<file path="config.mk">
export PLATFORM = ihp-sg13g2
export DESIGN_NAME = pipe_phy_ctrl_responder
export DESIGN_NICKNAME = d
export VERILOG_FILES = /design/src/rtl/pipe_pkg.sv /design/src/rtl/pipe_lat_counter.sv /design/src/rtl/pipe_phy_ctrl_responder.sv
export SDC_FILE = /design/constraint.sdc
export NUM_CORES = 1
export LEC_CHECK = 0
export BUFFER_PORTS_ARGS = -buffer_cell sg13g2_buf_2
export CAP_MARGIN = 20
export CORE_AREA = 30 30 106 109
export CTS_CLUSTER_DIAMETER = 200
export CTS_CLUSTER_SIZE = 4
export DETAILED_ROUTE_END_ITERATION = 12
export DIE_AREA = 0 0 136 139
export PLACE_DENSITY = 0.62
export SLEW_MARGIN = 25
export SYNTH_ARGS = -nofsm -noshare
export SYNTH_HDL_FRONTEND = slang
export SYNTH_SLANG_ARGS = --single-unit
</file>
<file path="constraint.sdc">
create_clock -name pclk -period 1.3 [get_ports pclk]
set_input_delay 0.26 -clock pclk [delete_from_list [all_inputs] [get_ports pclk]]
set_output_delay 0.26 -clock pclk [all_outputs]
set_load 0.02 [all_outputs]
</file>
<file path="src/rtl/pipe_pkg.sv">
// Shared PIPE control definitions: power states, RxStatus codes and responder FSM states.
// Build option PIPE_RATE_ACK_EN adds the RATE_CHG state and the Gen1 rate code.
package pipe_pkg;

    localparam logic [3:0] P0  = 4'd0;
    localparam logic [3:0] P0S = 4'd1;
    localparam logic [3:0] P1  = 4'd2;
    localparam logic [3:0] P2  = 4'd3;

    localparam logic [2:0] RXSTATUS_NONE     = 3'b000;
    localparam logic [2:0] RXSTATUS_DETECTED = 3'b011;

`ifdef PIPE_RATE_ACK_EN
    localparam logic [2:0] RATE_GEN1 = 3'd0;
`endif

    typedef enum logic [2:0] {
        RST_WAIT,
        IDLE,
        PWR_CHG,
        DETECT
`ifdef PIPE_RATE_ACK_EN
        , RATE_CHG
`endif
    } phy_state_e;

    // P1 and P2 keep the transmitter parked in electrical idle.
    function automatic logic is_tx_off_state(input logic [3:0] ps);
        return (ps == P1) || (ps == P2);
    endfunction

endpackage

</file>
<file path="src/rtl/pipe_lat_counter.sv">
// Loadable down-counter shared by the reset, power, detect and standby timers.
// expire flags the last counted cycle (count == 1); zero flags an idle counter.
module pipe_lat_counter #(
    parameter int unsigned CNT_W = 5
) (
    input  logic             pclk,
    input  logic             reset_n,
    input  logic             load,
    input  logic [CNT_W-1:0] load_val,
    output logic             expire,
    output logic             zero
);

    logic [CNT_W-1:0] cnt_q;
    logic [CNT_W-1:0] cnt_d;

    always_comb begin
        cnt_d = cnt_q;
        if (load) begin
            cnt_d = load_val;
        end else if (cnt_q != '0) begin
            cnt_d = cnt_q - CNT_W'(1);
        end
    end

    always_ff @(posedge pclk or negedge reset_n) begin
        if (!reset_n) begin
            cnt_q <= '0;
        end else begin
            cnt_q <= cnt_d;
        end
    end

    assign expire = (cnt_q == CNT_W'(1));
    assign zero   = (cnt_q == '0);

endmodule

</file>
<file path="src/rtl/pipe_phy_ctrl_responder.sv">
// PHY-side PIPE control responder: PhyStatus/RxStatus handshakes, RxElecIdle, RxStandbyStatus.
// Build option PIPE_RATE_ACK_EN adds the Rate input and a rate-change acknowledge.
module pipe_phy_ctrl_responder
    import pipe_pkg::*;
#(
    parameter int unsigned RESET_LATENCY   = 8,
    parameter int unsigned PWR_LATENCY     = 4,
    parameter int unsigned DETECT_LATENCY  = 16,
    parameter int unsigned STANDBY_LATENCY = 2,
    parameter int unsigned CNT_W           = 5
) (
    input  logic       pclk,
    input  logic       reset_n,
    input  logic [3:0] PowerDown,
    input  logic       TxDetectRx_Loopback,
    input  logic       TxElecIdle,
    input  logic       RxStandby,
    input  logic       rx_present,
    input  logic       link_idle,
`ifdef PIPE_RATE_ACK_EN
    input  logic [2:0] Rate,
`endif
    output logic       PhyStatus,
    output logic [2:0] RxStatus,
    output logic       RxElecIdle,
    output logic       RxStandbyStatus,
    output logic [3:0] PowerState,
    output logic       tx_line_idle,
    output logic       detect_busy
);

    // The reset timer is armed on the first cycle after release, hence one less.
    localparam logic [CNT_W-1:0] RST_LOAD = CNT_W'(RESET_LATENCY - 1);
    localparam logic [CNT_W-1:0] PWR_LOAD = CNT_W'(PWR_LATENCY);
    localparam logic [CNT_W-1:0] DET_LOAD = CNT_W'(DETECT_LATENCY);
    localparam logic [CNT_W-1:0] SB_LOAD  = CNT_W'(STANDBY_LATENCY);

    phy_state_e       state_q, state_d;
    logic             phy_status_q, phy_status_d;
    logic [2:0]       rx_status_q, rx_status_d;
    logic             rx_elec_idle_q, rx_elec_idle_d;
    logic             rx_standby_status_q, rx_standby_status_d;
    logic [3:0]       power_state_q, power_state_d;
    logic [3:0]       target_q, target_d;
    logic             tx_line_idle_q, tx_line_idle_d;
    logic             detect_busy_q, detect_busy_d;
    logic             standby_prev_q, standby_prev_d;
    logic             standby_filt_q, standby_filt_d;
`ifdef PIPE_RATE_ACK_EN
    logic [2:0]       rate_q, rate_d;
    logic [2:0]       rate_tgt_q, rate_tgt_d;
`endif

    logic             lat_load;
    logic [CNT_W-1:0] lat_val;
    logic             lat_expire;
    logic             lat_zero;
    logic             sb_edge;
    logic             sb_expire;
    logic             sb_zero;

    pipe_lat_counter #(.CNT_W(CNT_W)) u_lat_ctr (
        .pclk     (pclk),
        .reset_n  (reset_n),
        .load     (lat_load),
        .load_val (lat_val),
        .expire   (lat_expire),
        .zero     (lat_zero)
    );

    pipe_lat_counter #(.CNT_W(CNT_W)) u_sb_ctr (
        .pclk     (pclk),
        .reset_n  (reset_n),
        .load     (sb_edge),
        .load_val (SB_LOAD),
        .expire   (sb_expire),
        .zero     (sb_zero)
    );

    always_comb begin
        state_d       = state_q;
        phy_status_d  = 1'b0;
        rx_status_d   = RXSTATUS_NONE;
        power_state_d = power_state_q;
        target_d      = target_q;
        detect_busy_d = detect_busy_q;
        lat_load      = 1'b0;
        lat_val       = '0;
`ifdef PIPE_RATE_ACK_EN
        rate_d        = rate_q;
        rate_tgt_d    = rate_tgt_q;
`endif
        case (state_q)
            RST_WAIT: begin
                phy_status_d = 1'b1;
                if (lat_zero) begin
                    lat_load = 1'b1;
                    lat_val  = RST_LOAD;
                end
                if (lat_expire) begin
                    phy_status_d = 1'b0;
                    state_d      = IDLE;
                end
            end
            IDLE: begin
                if ((PowerDown != power_state_q) && (PowerDown <= P2)) begin
                    target_d = PowerDown;
                    state_d  = PWR_CHG;
                    lat_load = 1'b1;
                    lat_val  = PWR_LOAD;
                end else if (TxDetectRx_Loopback && (power_state_q == P1)) begin
                    detect_busy_d = 1'b1;
                    state_d       = DETECT;
                    lat_load      = 1'b1;
                    lat_val       = DET_LOAD;
`ifdef PIPE_RATE_ACK_EN
                end else if ((Rate != rate_q) &&
                             ((power_state_q == P0) || (power_state_q == P0S))) begin
                    rate_tgt_d = Rate;
                    state_d    = RATE_CHG;
                    lat_load   = 1'b1;
                    lat_val    = PWR_LOAD;
`endif
                end
            end
            PWR_CHG: begin
                if (lat_expire) begin
                    power_state_d = target_q;
                    phy_status_d  = 1'b1;
                    state_d       = IDLE;
                end
            end
            DETECT: begin
                // A dropped request abandons detection silently; it wins over expiry.
                if (!TxDetectRx_Loopback) begin
                    detect_busy_d = 1'b0;
                    state_d       = IDLE;
                end else if (lat_expire) begin
                    phy_status_d  = 1'b1;
                    rx_status_d   = rx_present ? RXSTATUS_DETECTED : RXSTATUS_NONE;
                    detect_busy_d = 1'b0;
                    state_d       = IDLE;
                end
            end
`ifdef PIPE_RATE_ACK_EN
            RATE_CHG: begin
                if (lat_expire) begin
                    rate_d       = rate_tgt_q;
                    phy_status_d = 1'b1;
                    state_d      = IDLE;
                end
            end
`endif
            default: begin
                state_d = IDLE;
            end
        endcase
    end

    always_comb begin
        rx_elec_idle_d = (power_state_q != P0) || link_idle;
        tx_line_idle_d = TxElecIdle || is_tx_off_state(power_state_q);
        standby_prev_d = RxStandby;
        sb_edge        = (RxStandby != standby_prev_q);
        standby_filt_d = standby_filt_q;
        // Settled means the last load has run out (or nothing is pending).
        if (!sb_edge && (sb_expire || sb_zero)) begin
            standby_filt_d = standby_prev_q;
        end
        rx_standby_status_d = (power_state_q == P0) && standby_filt_d;
    end

    always_ff @(posedge pclk or negedge reset_n) begin
        if (!reset_n) begin
            state_q             <= RST_WAIT;
            phy_status_q        <= 1'b1;
            rx_status_q         <= RXSTATUS_NONE;
            rx_elec_idle_q      <= 1'b1;
            rx_standby_status_q <= 1'b0;
            power_state_q       <= P1;
            target_q            <= P1;
            tx_line_idle_q      <= 1'b1;
            detect_busy_q       <= 1'b0;
            standby_prev_q      <= 1'b0;
            standby_filt_q      <= 1'b0;
`ifdef PIPE_RATE_ACK_EN
            rate_q              <= RATE_GEN1;
            rate_tgt_q          <= RATE_GEN1;
`endif
        end else begin
            state_q             <= state_d;
            phy_status_q        <= phy_status_d;
            rx_status_q         <= rx_status_d;
            rx_elec_idle_q      <= rx_elec_idle_d;
            rx_standby_status_q <= rx_standby_status_d;
            power_state_q       <= power_state_d;
            target_q            <= target_d;
            tx_line_idle_q      <= tx_line_idle_d;
            detect_busy_q       <= detect_busy_d;
            standby_prev_q      <= standby_prev_d;
            standby_filt_q      <= standby_filt_d;
`ifdef PIPE_RATE_ACK_EN
            rate_q              <= rate_d;
            rate_tgt_q          <= rate_tgt_d;
`endif
        end
    end

    assign PhyStatus       = phy_status_q;
    assign RxStatus        = rx_status_q;
    assign RxElecIdle      = rx_elec_idle_q;
    assign RxStandbyStatus = rx_standby_status_q;
    assign PowerState      = power_state_q;
    assign tx_line_idle    = tx_line_idle_q;
    assign detect_busy     = detect_busy_q;

endmodule

</file>
==> results of run 1 <==
-- cell families (layout without fill, tap and decap cells) --
logic type             after synthesis  after routing  synth area share
other                                1              1          0.003155
AO/OA/AOI/OAI                       23             23           0.09699
XOR/XNOR                             4              4           0.02524
multiplexers                         6              6           0.04732
buffers and inverters               12             42           0.03233
flip-flops                          28             28            0.5962
AND/OR/NAND/NOR                     46             46            0.1987
-- state kept, by name (all words and copies together) (netlist names) --
name	count
PhyStatus	1
PowerState	4
RxElecIdle	1
RxStandbyStatus	1
RxStatus	1
detect_busy	1
standby_filt_q	1
standby_prev_q	1
state_q	2
target_q	4
tx_line_idle	1
u_lat_ctr.cnt_q	5
u_sb_ctr.cnt_q	5
-- Yosys cell counts, drive strengths merged --
cell type / count / area [µm²]
dfrbpq: 28 / 1372
a21oi: 11 / 99.79
inv: 10 / 59.88
nor2: 9 / 72.58
nor3: 9 / 81.65
o21ai: 8 / 72.58
mux2: 6 / 108.9
nand2: 5 / 36.29
nor4: 5 / 76.20
nand2b: 4 / 36.29
nor2b: 4 / 36.29
xor2: 3 / 43.55
a21o: 2 / 25.40
and4: 2 / 29.03
buf: 2 / 14.52
nand3: 2 / 18.14
or2: 2 / 18.14
or4: 2 / 29.03
a221oi: 1 / 14.52
a22oi: 1 / 10.85
nand4: 1 / 10.89
or3: 1 / 12.70
tielo: 1 / 7.258
xnor2: 1 / 14.52
-- where the power goes --
| part | total (µW) | switching, µW | internal (µW) |
|---|---|---|---|
| Combinational | 622 | 328 | 295 |
| Clock | 310 | 167 | 142 |
| Sequential | 1680 | 163 | 1520 |
-- layer usage --
layer,share of wire,wire length (µm)
Metal2,0.56,2240
Metal3,0.43,1691
Metal4,0.0093,37
Metal5,0,0
-- worst max path at each step --
stage	to	slack, ns	cells past startpoint
finish	target_q[0]$_DFFE_PN0P_	0.23	4
CTS	target_q[0]$_DFFE_PN0P_	0.24	4
floorplan	target_q[0]$_DFFE_PN0P_	0.33	4
detailed placement	target_q[0]$_DFFE_PN0P_	0.25	4
global route	target_q[0]$_DFFE_PN0P_	0.18	4
global placement	target_q[0]$_DFFE_PN0P_	0.27	4
-- cell type report --
type                    count  area [µm²]
tie cells                   1       7.258
repair buffers             27       234.1
inverters                  10       59.88
fillers                   352        3104
clock buffers               5       72.58
flip-flops and latches     28        1372
multi-input cells          79       847.3
-- stage by stage --
step / util / area, µm² / hold WS, ns / worst slack (ns) / instances
finish: 0.4551 / 2593 / 0.1765 / 0.2309 / 150
global route: 0.4551 / 2593 / 0.1617 / 0.1798 / 150
CTS: 0.4551 / 2593 / 0.1688 / 0.2400 / 150
detailed placement: 0.4424 / 2520 / 0.2801 / 0.2487 / 145
global placement: 0.4424 / 2520 / 0.2709 / 0.2690 / 145
floorplan: - / 2301 / 0.2569 / 0.3314 / 120
==> flow_summary_export.csv, run 1 <==
group,metric,value,unit
run_status,status,"finished, final reports clean",
synth,syn_nets,131,
worst_setup_path,reg2reg_slack,0.23,ns
worst_setup_path,cpLargestDelayFamily,"simple AND/OR/NAND/NOR gates",
timing,fin_skew,0.004404,ns
detailed_routing,ant_nets,0,
synth,synth.avg_cell_area,19.17,µm²
detailed_routing,drt_iter0_markers,37,
grt,metal3_usage,0.04878,
final_layout,n_antenna_cell,0,
floorplanning,die_x,136,µm
worst_setup_path,critical_path_class,"reg -> reg",
floorplanning,rows,20,
worst_setup_path,crit_chain,"inv_4, or4_1, nor2_2, mux2_1",
timing,hold_viol_final,0,
worst_setup_path,crit_required,1.38,ns
detailed_routing,vias,947,
detailed_routing,first_pass_iters,4,
floorplanning,start_util,0.4038,
worst_setup_path,cp_num_buf_inv,1,
grt,busiest_layer,"Metal2",
clocking,cts_tree,"done",
grt,grt_usage,0.02950,
grt,antenna_found_initial,0,
floorplanning,coreArea,5697,µm²
clocking,cts_root_buf,"buf_4",
timing,relSlewSlack,0.8776,
timing,maxSlewViolCount,0,
worst_setup_path,critPathMaxStageDelay,0.28,ns
floorplanning,fp.dieH,139,µm
grt,metal2_usage,0.07116,
timing,clock.fmax,935.3,MHz
worst_setup_path,reg2reg_depth,4,
worst_setup_path,cp_max_fo,8,
run,max-cap-violations,0,
detailed_routing,viasPerCell,6.313,
grt,grt.overflow.total,0,
worst_setup_path,cp_slowest_cell,"dfrbpq_1",
clocking,clock_path_buffers,2,
timing,fin_crit_sh,0.8224,
min_path,hold_class,"in -> reg",
final_layout,layout.nets,163,
clocking,cts_max_level,2,
worst_setup_path,r2r_end,"target_q[0]$_DFFE_PN0P_",
min_path,worstHoldEndpoint,"RxElecIdle$_DFF_PN1_",
timing,setup_viol,0,
timing,worst_slew_pin_slew,0.3070,ns
final_layout,layout_commonest_cell,"dfrbpq_1",
detailed_routing,drc,0,
worst_setup_path,arrival,1.15,ns
placement,gp_congestion,0.4911,
worst_setup_path,rr_startpoint,"state_q[0]$_DFFE_PN0P_",
grt,grt_pass1_vias,992,
timing,drv_fanout,0,
grt,grt_pass1_wl,6.163,mm
synth,yosysWarningCount,1,
timing,rsz0062_at_grt,"no",
placement,place_hpwl,3.190,mm
synth,yosysSeqAreaShare,0.5962,
grt,use_metal4,0,
detailed_routing,wl_per_cell,26.46,µm
timing,period_minus_slack,1.069,ns
final_layout,final_cell_mix,"dfrbpq_1 (28), buf_2 (21), a21oi_1 (11), nor3_1 (9), inv_1 (9)",
clocking,cts_buffers,5,
synth,synthCells,120,
pwr,total_power,2612,µW
clocking,cts_sinks,28,
pwr,ir_worst_vdd,8.280,mV
pwr,powerDensity,1007,nW/µm²
worst_setup_path,endpoint_kind,"flop",
clocking,clk_latency,0.19,ns
min_path,hp-start,"link_idle",
timing,tns,0,ns
detailed_routing,drt-total-wl,3.969,mm
clocking,cts_setup_buffers,0,
final_layout,drive_gt1_frac,0.2067,
floorplanning,n_tap_cell,0,
synth,ys_seq_elements,28,
floorplanning,num_io_pins,23,
synth,ys_types,27,
worst_setup_path,crit_path_start,"state_q[0]$_DFFE_PN0P_",
clocking,path_clk_slew,0.05,ns
grt,grt_max_degree,9,
placement,portBuffers,21,
clocking,cts_resized,0,
pwr,power_leakage,0.2026,µW
synth,synthesis.area,2301,µm²
min_path,holdPathStages,2,
worst_setup_path,crit_path_start_kind,"flop",
clocking,ctsHoldBuffers,0,
floorplanning,dieArea,18900,µm²
final_layout,area_growth,12.70,%
No activity file was read; power rests on OpenSTA's default activity.
==> run 2, diff against run 1 <==
--- a/config.mk
+++ b/config.mk
@@ -5,14 +5,15 @@
 export SDC_FILE = /design/constraint.sdc
 export NUM_CORES = 1
 export LEC_CHECK = 0
+export ABC_AREA = 1
 export BUFFER_PORTS_ARGS = -buffer_cell sg13g2_buf_2
 export CAP_MARGIN = 20
-export CORE_AREA = 30 30 106 109
+export CORE_AREA = 30 30 107 110
 export CTS_CLUSTER_DIAMETER = 200
 export CTS_CLUSTER_SIZE = 4
 export DETAILED_ROUTE_END_ITERATION = 12
-export DIE_AREA = 0 0 136 139
-export PLACE_DENSITY = 0.62
+export DIE_AREA = 0 0 137 140
+export PLACE_DENSITY = 0.63
 export SLEW_MARGIN = 25
 export SYNTH_ARGS = -nofsm -noshare
 export SYNTH_HDL_FRONTEND = slang
==> constraint.sdc (replaced) <==
create_clock -name pclk -period 0.9 [get_ports pclk]
set_input_delay 0.18 -clock pclk [delete_from_list [all_inputs] [get_ports pclk]]
set_output_delay 0.18 -clock pclk [all_outputs]
set_load 0.02 [all_outputs]
==> flow_summary_export.csv, run 2 <==
group,metric,value,unit
timing,fin_skew,0.004586,ns
grt,grt_max_degree,9,
floorplanning,start_util,0.3842,
worst_setup_path,arrival,1.00,ns
timing,timing.hold.ws,0.07717,ns
worst_setup_path,critPathMaxStageDelay,0.21,ns
floorplanning,dieArea,19180,µm²
synth,synth_area_leaders,"dfrbpq_1 (59%), nand2_1 (7.8%), nor2_1 (4.1%)",
timing,drv_fanout,0,
worst_setup_path,crit_end,"PowerState[0]$_DFFE_PN0P_",
timing,worst_slack,-0.02084,ns
grt,antenna_found_initial,0,
synth,ys_seq_elements,28,
grt,grt_usage,0.03045,
grt,grt.overflow.total,0,
synth,yosysSeqAreaShare,0.5892,
clocking,path_clk_slew,0.05,ns
pwr,p_comb_frac,0.330,
detailed_routing,wl_per_cell,21.20,µm
clocking,cts_sinks,28,
synth,synthCells,141,
timing,relSlewSlack,0.9341,
clocking,cts_root_buf,"buf_4",
detailed_routing,drc,0,
placement,place_ws,-0.05016,ns
detailed_routing,drt_iter0_markers,37,
worst_setup_path,critical_path_class,"reg -> reg",
timing,fin_crit_sh,1.023,
worst_setup_path,cp_max_fo,7,
min_path,holdPathStages,1,
synth,synth_top_area_cell,"dfrbpq_1",
clocking,cts_buffers,5,
final_layout,drive_gt1_frac,0.3088,
timing,rsz0062_at_grt,"yes",
placement,gp_congestion,0.5043,
synth,synthTopCellsByCount,"dfrbpq_1 (28), nand2_1 (25), inv_1 (17), nor2_1 (13), a21oi_1 (9)",
timing,maxSlewViolCount,0,
worst_setup_path,reg2reg_depth,7,
floorplanning,rows,21,
run,max-cap-violations,0,
floorplanning,coreArea,6058,µm²
final_layout,seqCellArea,1379,µm²
clocking,clock_path_buffers,2,
synth,ys_types,24,
worst_setup_path,crit_path_frequent_cell,"nand3_1",
placement,placed_area,2698,µm²
grt,grt_pass1_wl,6.537,mm
placement,place_hpwl,3.295,mm
worst_setup_path,crit_path_start_kind,"flop",
final_layout,final_cell_mix,"buf_1 (35), buf_2 (26), dfrbpq_1 (24), nand2_1 (17), inv_1 (15)",
min_path,hold_class,"in -> reg",
worst_setup_path,crit_required,0.98,ns
timing,period_minus_slack,0.9208,ns
worst_setup_path,reg2reg_slack,-0.02,ns
pwr,ir_worst_vdd,9.448,mV
clocking,cts_max_level,2,
detailed_routing,drt-total-wl,4.325,mm
final_layout,final_area,2948,µm²
timing,worst_slew_pin_slew,0.1652,ns
worst_setup_path,rr_startpoint,"u_lat_ctr.cnt_q[0]$_DFFE_PN0P_",
grt,grt_pass1_vias,1132,
clocking,clk_latency,0.20,ns
synth,synth.most_common_cell,"dfrbpq_1",
timing,clock.fmax,1086,MHz
clocking,cts_tree,"done",
worst_setup_path,endpoint_kind,"flop",
detailed_routing,ant_nets,0,
timing,hold_viol_final,0,
detailed_routing,viasPerCell,5.289,
synth,synth.avg_cell_area,16.51,µm²
synth,synthFlopType,"dfrbpq_1",
worst_setup_path,cp_slowest_cell,"dfrbpq_2",
synth,syn_nets,152,
run_status,violations,"negative setup slack",
synth,synthesis.area,2328,µm²
min_path,hp-start,"RxStandby",
pwr,power_leakage,0.2075,µW
timing,setup_viol,1,
worst_setup_path,crit_path_start,"u_lat_ctr.cnt_q[0]$_DFFE_PN0P_",
detailed_routing,metal2_length,2.344,mm
floorplanning,die_x,137,µm
pwr,powerDensity,1492,nW/µm²
final_layout,n_antenna_cell,0,
timing,tns,-0.02084,ns
clocking,ctsHoldBuffers,0,
synth,yosysWarningCount,1,
pwr,pwr-share-seq,0.555,
final_layout,layout_commonest_cell,"buf_1",
floorplanning,num_io_pins,23,
pwr,p_sw,1208,µW
run_status,status,"finished, violations left",
floorplanning,n_tap_cell,0,
pwr,p_int,3192,µW
worst_setup_path,r2r_end,"PowerState[0]$_DFFE_PN0P_",
detailed_routing,wl_metal4,30,µm
detailed_routing,dr_wl_metal3,1.946,mm
final_layout,fillers,369,
final_layout,layout.nets,214,
pwr,p_clk_frac,0.115,
detailed_routing,first_pass_iters,4,
final_layout,area_growth,26.66,%
pwr,swShare,0.2745,
final_layout,multi_input_area,870.9,µm²
floorplanning,fp.dieH,140,µm
detailed_routing,vias,1079,
final_layout,reg.largest.list,"u_lat_ctr.cnt_q: 5 flops, u_sb_ctr.cnt_q: 5 flops",
synth,synth_top_area_share,0.5892,
worst_setup_path,crit_chain,"inv_4, nor2_2, nand3_1, inv_2, nand3_1, buf_4, mux2_1",
placement,portBuffers,21,
## run 2: changes by cell type after synthesis, moves of 3 or more
cell      delta
nand2b_1     -4
mux2_1       -5
nor2_2       +3
nand3_1      +5
nand2_1     +20
inv_1        +8
nor4_1       -3
nor2_1       +6
## run 2: kinds of logic after synthesis
group / after synthesis / share of synthesized area
buffers and inverters: 23 / 0.06391
XOR/XNOR: 5 / 0.03118
AND/OR/NAND/NOR: 67 / 0.2408
multiplexers: 1 / 0.007794
other: 1 / 0.003118
flip-flops: 28 / 0.5892
AO/OA/AOI/OAI: 16 / 0.06391
## run 2: metrics by stage
step                utilization  std cells  power, µW
floorplan                     -        141       3206
global placement         0.4453        186       3656
detailed placement       0.4453        186       3690
CTS                      0.4648        196       4225
global route             0.4867        204       4630
finish                   0.4867        204       4400
## run 2: cell type report
cell class	count	area share
timing repair buffer	59	0.1637
sequential	28	0.4677
tie	1	0.002462
inverter	19	0.03877
clock buffer	8	0.03200
multi-input combinational	89	0.2954
## run 2: metal layers
metal | track usage | vias up | share of wire
Metal4 | 0 | 2 | 0.0069
Metal3 | 0.05370 | 10 | 0.45
Metal1 | - | 591 | -
Metal2 | 0.06992 | 476 | 0.54
Metal5 | 0 | - | 0.00092
## run 2: worst min path at each step
stage	to	slack, ns
floorplan	standby_prev_q$_DFF_PN0_	0.21
global placement	detect_busy$_DFFE_PN0P_	0.28
global route	standby_prev_q$_DFF_PN0_	0.06
finish	standby_prev_q$_DFF_PN0_	0.08
CTS	standby_prev_q$_DFF_PN0_	0.07
detailed placement	target_q[2]$_DFFE_PN0P_	0.28
## run 2: worst max-delay path, delay by kind of cell, from the launching register on
| family | cells | cell delay, ns |
|---|---|---|
| AND/OR/NAND/NOR | 3 | 0.28 |
| multiplexers | 1 | 0.13 |
| flip-flops | 1 | 0.21 |
| buffers and inverters | 3 | 0.20 |
## run 2: power by group through the flow
| stage | Combinational, µW | Sequential [µW] | Clock, µW |
|---|---|---|---|
| 2_1_floorplan | 726 | 2480 | 0 |
| 3_3_place_gp | 1220 | 2440 | 0 |
| 3_5_place_dp | 1230 | 2460 | 0 |
| 4_1_cts | 1270 | 2440 | 518 |
| 5_1_grt | 1600 | 2470 | 558 |
| 6_report | 1450 | 2440 | 505 |
## run 2: repair_timing
item / in CTS / in global routing
pin swaps: 1 / 5
setup endpoints to repair: 7 / 17
endpoints found under the hold margin: 0 / 0
setup buffers: 2 / 8
resized for setup: 3 / 20
==> run 3, diff against run 2 <==
--- a/config.mk
+++ b/config.mk
@@ -13,7 +13,7 @@
 export CTS_CLUSTER_SIZE = 4
 export DETAILED_ROUTE_END_ITERATION = 12
 export DIE_AREA = 0 0 137 140
-export PLACE_DENSITY = 0.63
+export PLACE_DENSITY = 0.68
 export SLEW_MARGIN = 25
 export SYNTH_ARGS = -nofsm -noshare
 export SYNTH_HDL_FRONTEND = slang
==> flow_summary_export.csv, run 3 (same netlist as run 2, synthesis figures left out) <==
group,metric,value,unit
floorplanning,num_io_pins,23,
detailed_routing,drt_iter0_markers,37,
clocking,clk_latency,0.20,ns
detailed_routing,drc,0,
clocking,clock_path_buffers,2,
grt,grt_usage,0.03039,
grt,grt.overflow.total,0,
placement,placed_area,2689,µm²
final_layout,area_growth,25.80,%
worst_setup_path,cp_slowest_cell,"dfrbpq_2",
clocking,cts_sinks,28,
grt,grt_pass1_wl,6.501,mm
placement,portBuffers,21,
run_status,status,"finished, violations left",
timing,tns,-0.008289,ns
timing,drv_fanout,0,
placement,dp_cells,185,
grt,antenna_found_initial,0,
worst_setup_path,arrival,0.99,ns
min_path,hold_class,"in -> reg",
final_layout,final_cell_mix,"buf_1 (31), buf_2 (26), dfrbpq_1 (22), nand2_1 (16), inv_1 (14)",
clocking,ctsHoldBuffers,0,
placement,place_ws,-0.07727,ns
timing,fin_skew,0.004718,ns
timing,setup_viol,2,
floorplanning,fp.dieH,140,µm
pwr,power_leakage,0.2080,µW
worst_setup_path,cp_max_fo,7,
floorplanning,dieArea,19180,µm²
detailed_routing,drt-total-wl,4.375,mm
final_layout,reg.largest.list,"u_lat_ctr.cnt_q: 5 flops, u_sb_ctr.cnt_q: 5 flops",
final_layout,final_area,2928,µm²
clocking,cts_max_level,2,
floorplanning,die_x,137,µm
clocking,path_clk_slew,0.05,ns
clocking,cts_buffers,5,
worst_setup_path,crit_path_frequent_cell,"nand3_1",
timing,worst_slack,-0.006768,ns
worst_setup_path,crit_chain,"inv_4, nor2_2, nand3_1, inv_2, nand3_1, buf_4, mux2_1",
clocking,cts_root_buf,"buf_4",
placement,gp_congestion,0.5112,
worst_setup_path,crit_required,0.98,ns
final_layout,finish.utilization,0.4834,
detailed_routing,vias,1041,
timing,relSlewSlack,0.9284,
timing,rsz0062_at_grt,"yes",
timing,maxSlewViolCount,0,
timing,clock.fmax,1103,MHz
floorplanning,n_tap_cell,0,
grt,grt_max_degree,9,
clocking,cts_tree,"done",
final_layout,drive_gt1_frac,0.3350,
run,max-cap-violations,0,
final_layout,final_cell_count_no_fill,200,
detailed_routing,wl_per_cell,21.88,µm
worst_setup_path,critical_path_class,"reg -> reg",
final_layout,n_antenna_cell,0,
run_status,violations,"negative setup slack",
grt,grt_pass1_vias,1061,
detailed_routing,first_pass_iters,4,
detailed_routing,viasPerCell,5.205,
pwr,ir_worst_vdd,15.02,mV
timing,worst_slew_pin_slew,0.1796,ns
timing,hold_viol_final,0,
floorplanning,rows,21,
pwr,powerDensity,1490,nW/µm²
final_layout,layout_commonest_cell,"buf_1",
worst_setup_path,crit_path_start_kind,"flop",
final_layout,layout.nets,210,
placement,place_hpwl,3.386,mm
worst_setup_path,endpoint_kind,"flop",
detailed_routing,ant_nets,0,
timing,period_minus_slack,0.9068,ns
timing,fin_crit_sh,1.008,
floorplanning,coreArea,6058,µm²
worst_setup_path,critPathMaxStageDelay,0.21,ns
floorplanning,start_util,0.3842,
final_layout,fillers,369,
[run 3: timing repair]
| item | 4_1_cts | 5_1_grt |
|---|---|---|
| setup endpoints to repair | 6 | 14 |
| pin swaps | 0 | 10 |
| gates resized for setup | 7 | 21 |
| setup buffers | 0 | 7 |
[run 3: cell type report]
type                    count  area (µm²)  area share
multi-input cells          89       874.5      0.2986
flip-flops and latches     28        1383      0.4721
clock buffers               8       94.35     0.03222
tie cells                   1       7.258    0.002478
repair buffers             55       453.6      0.1549
inverters                  19       116.1     0.03965
[run 3: per-stage QoR]
step                power [µW]  hold slack [ns]
floorplan                 3206           0.2122
global placement          3647           0.2729
detailed placement        3687           0.2722
CTS                       4241          0.07200
global route              4613          0.05877
finish                    4363          0.08048
[run 3: final timing paths]
kind	to	slack [ns]	startpoint	cells after the start
min in group asynchronous	u_lat_ctr.cnt_q[0]$_DFFE_PN0P_	0.22	reset_n	1
max in group asynchronous	u_sb_ctr.cnt_q[0]$_DFFE_PN0P_	0.43	reset_n	2
worst min-delay path	standby_prev_q$_DFF_PN0_	0.08	RxStandby	1
worst max register to register	PowerState[0]$_DFFE_PN0P_	-0.007	u_lat_ctr.cnt_q[0]$_DFFE_PN0P_	7
worst min register to register	target_q[2]$_DFFE_PN0P_	0.29	target_q[2]$_DFFE_PN0P_	2
worst max-delay path	PowerState[0]$_DFFE_PN0P_	-0.007	u_lat_ctr.cnt_q[0]$_DFFE_PN0P_	7
[run 3: layer usage]
metal	share of wire	global-route usage	routed length (µm)
Metal3	0.45	0.05101	1987
Metal2	0.54	0.07325	2352
Metal4	0.0080	0	35
Metal5	0	0	0
[run 3: report_power, final]
part | switching, µW | total (µW) | internal, µW
Combinational | 761 | 1390 | 632
Sequential | 176 | 2460 | 2280
Clock | 268 | 511 | 243
Total | 1210 | 4360 | 3160
[run 3: worst max-delay path, delay by kind of cell (launching register included)]
| kind | cells | cell delay, ns |
|---|---|---|
| buf+inv | 3 | 0.21 |
| simple gates | 3 | 0.24 |
| flops | 1 | 0.21 |
| mux | 1 | 0.13 |
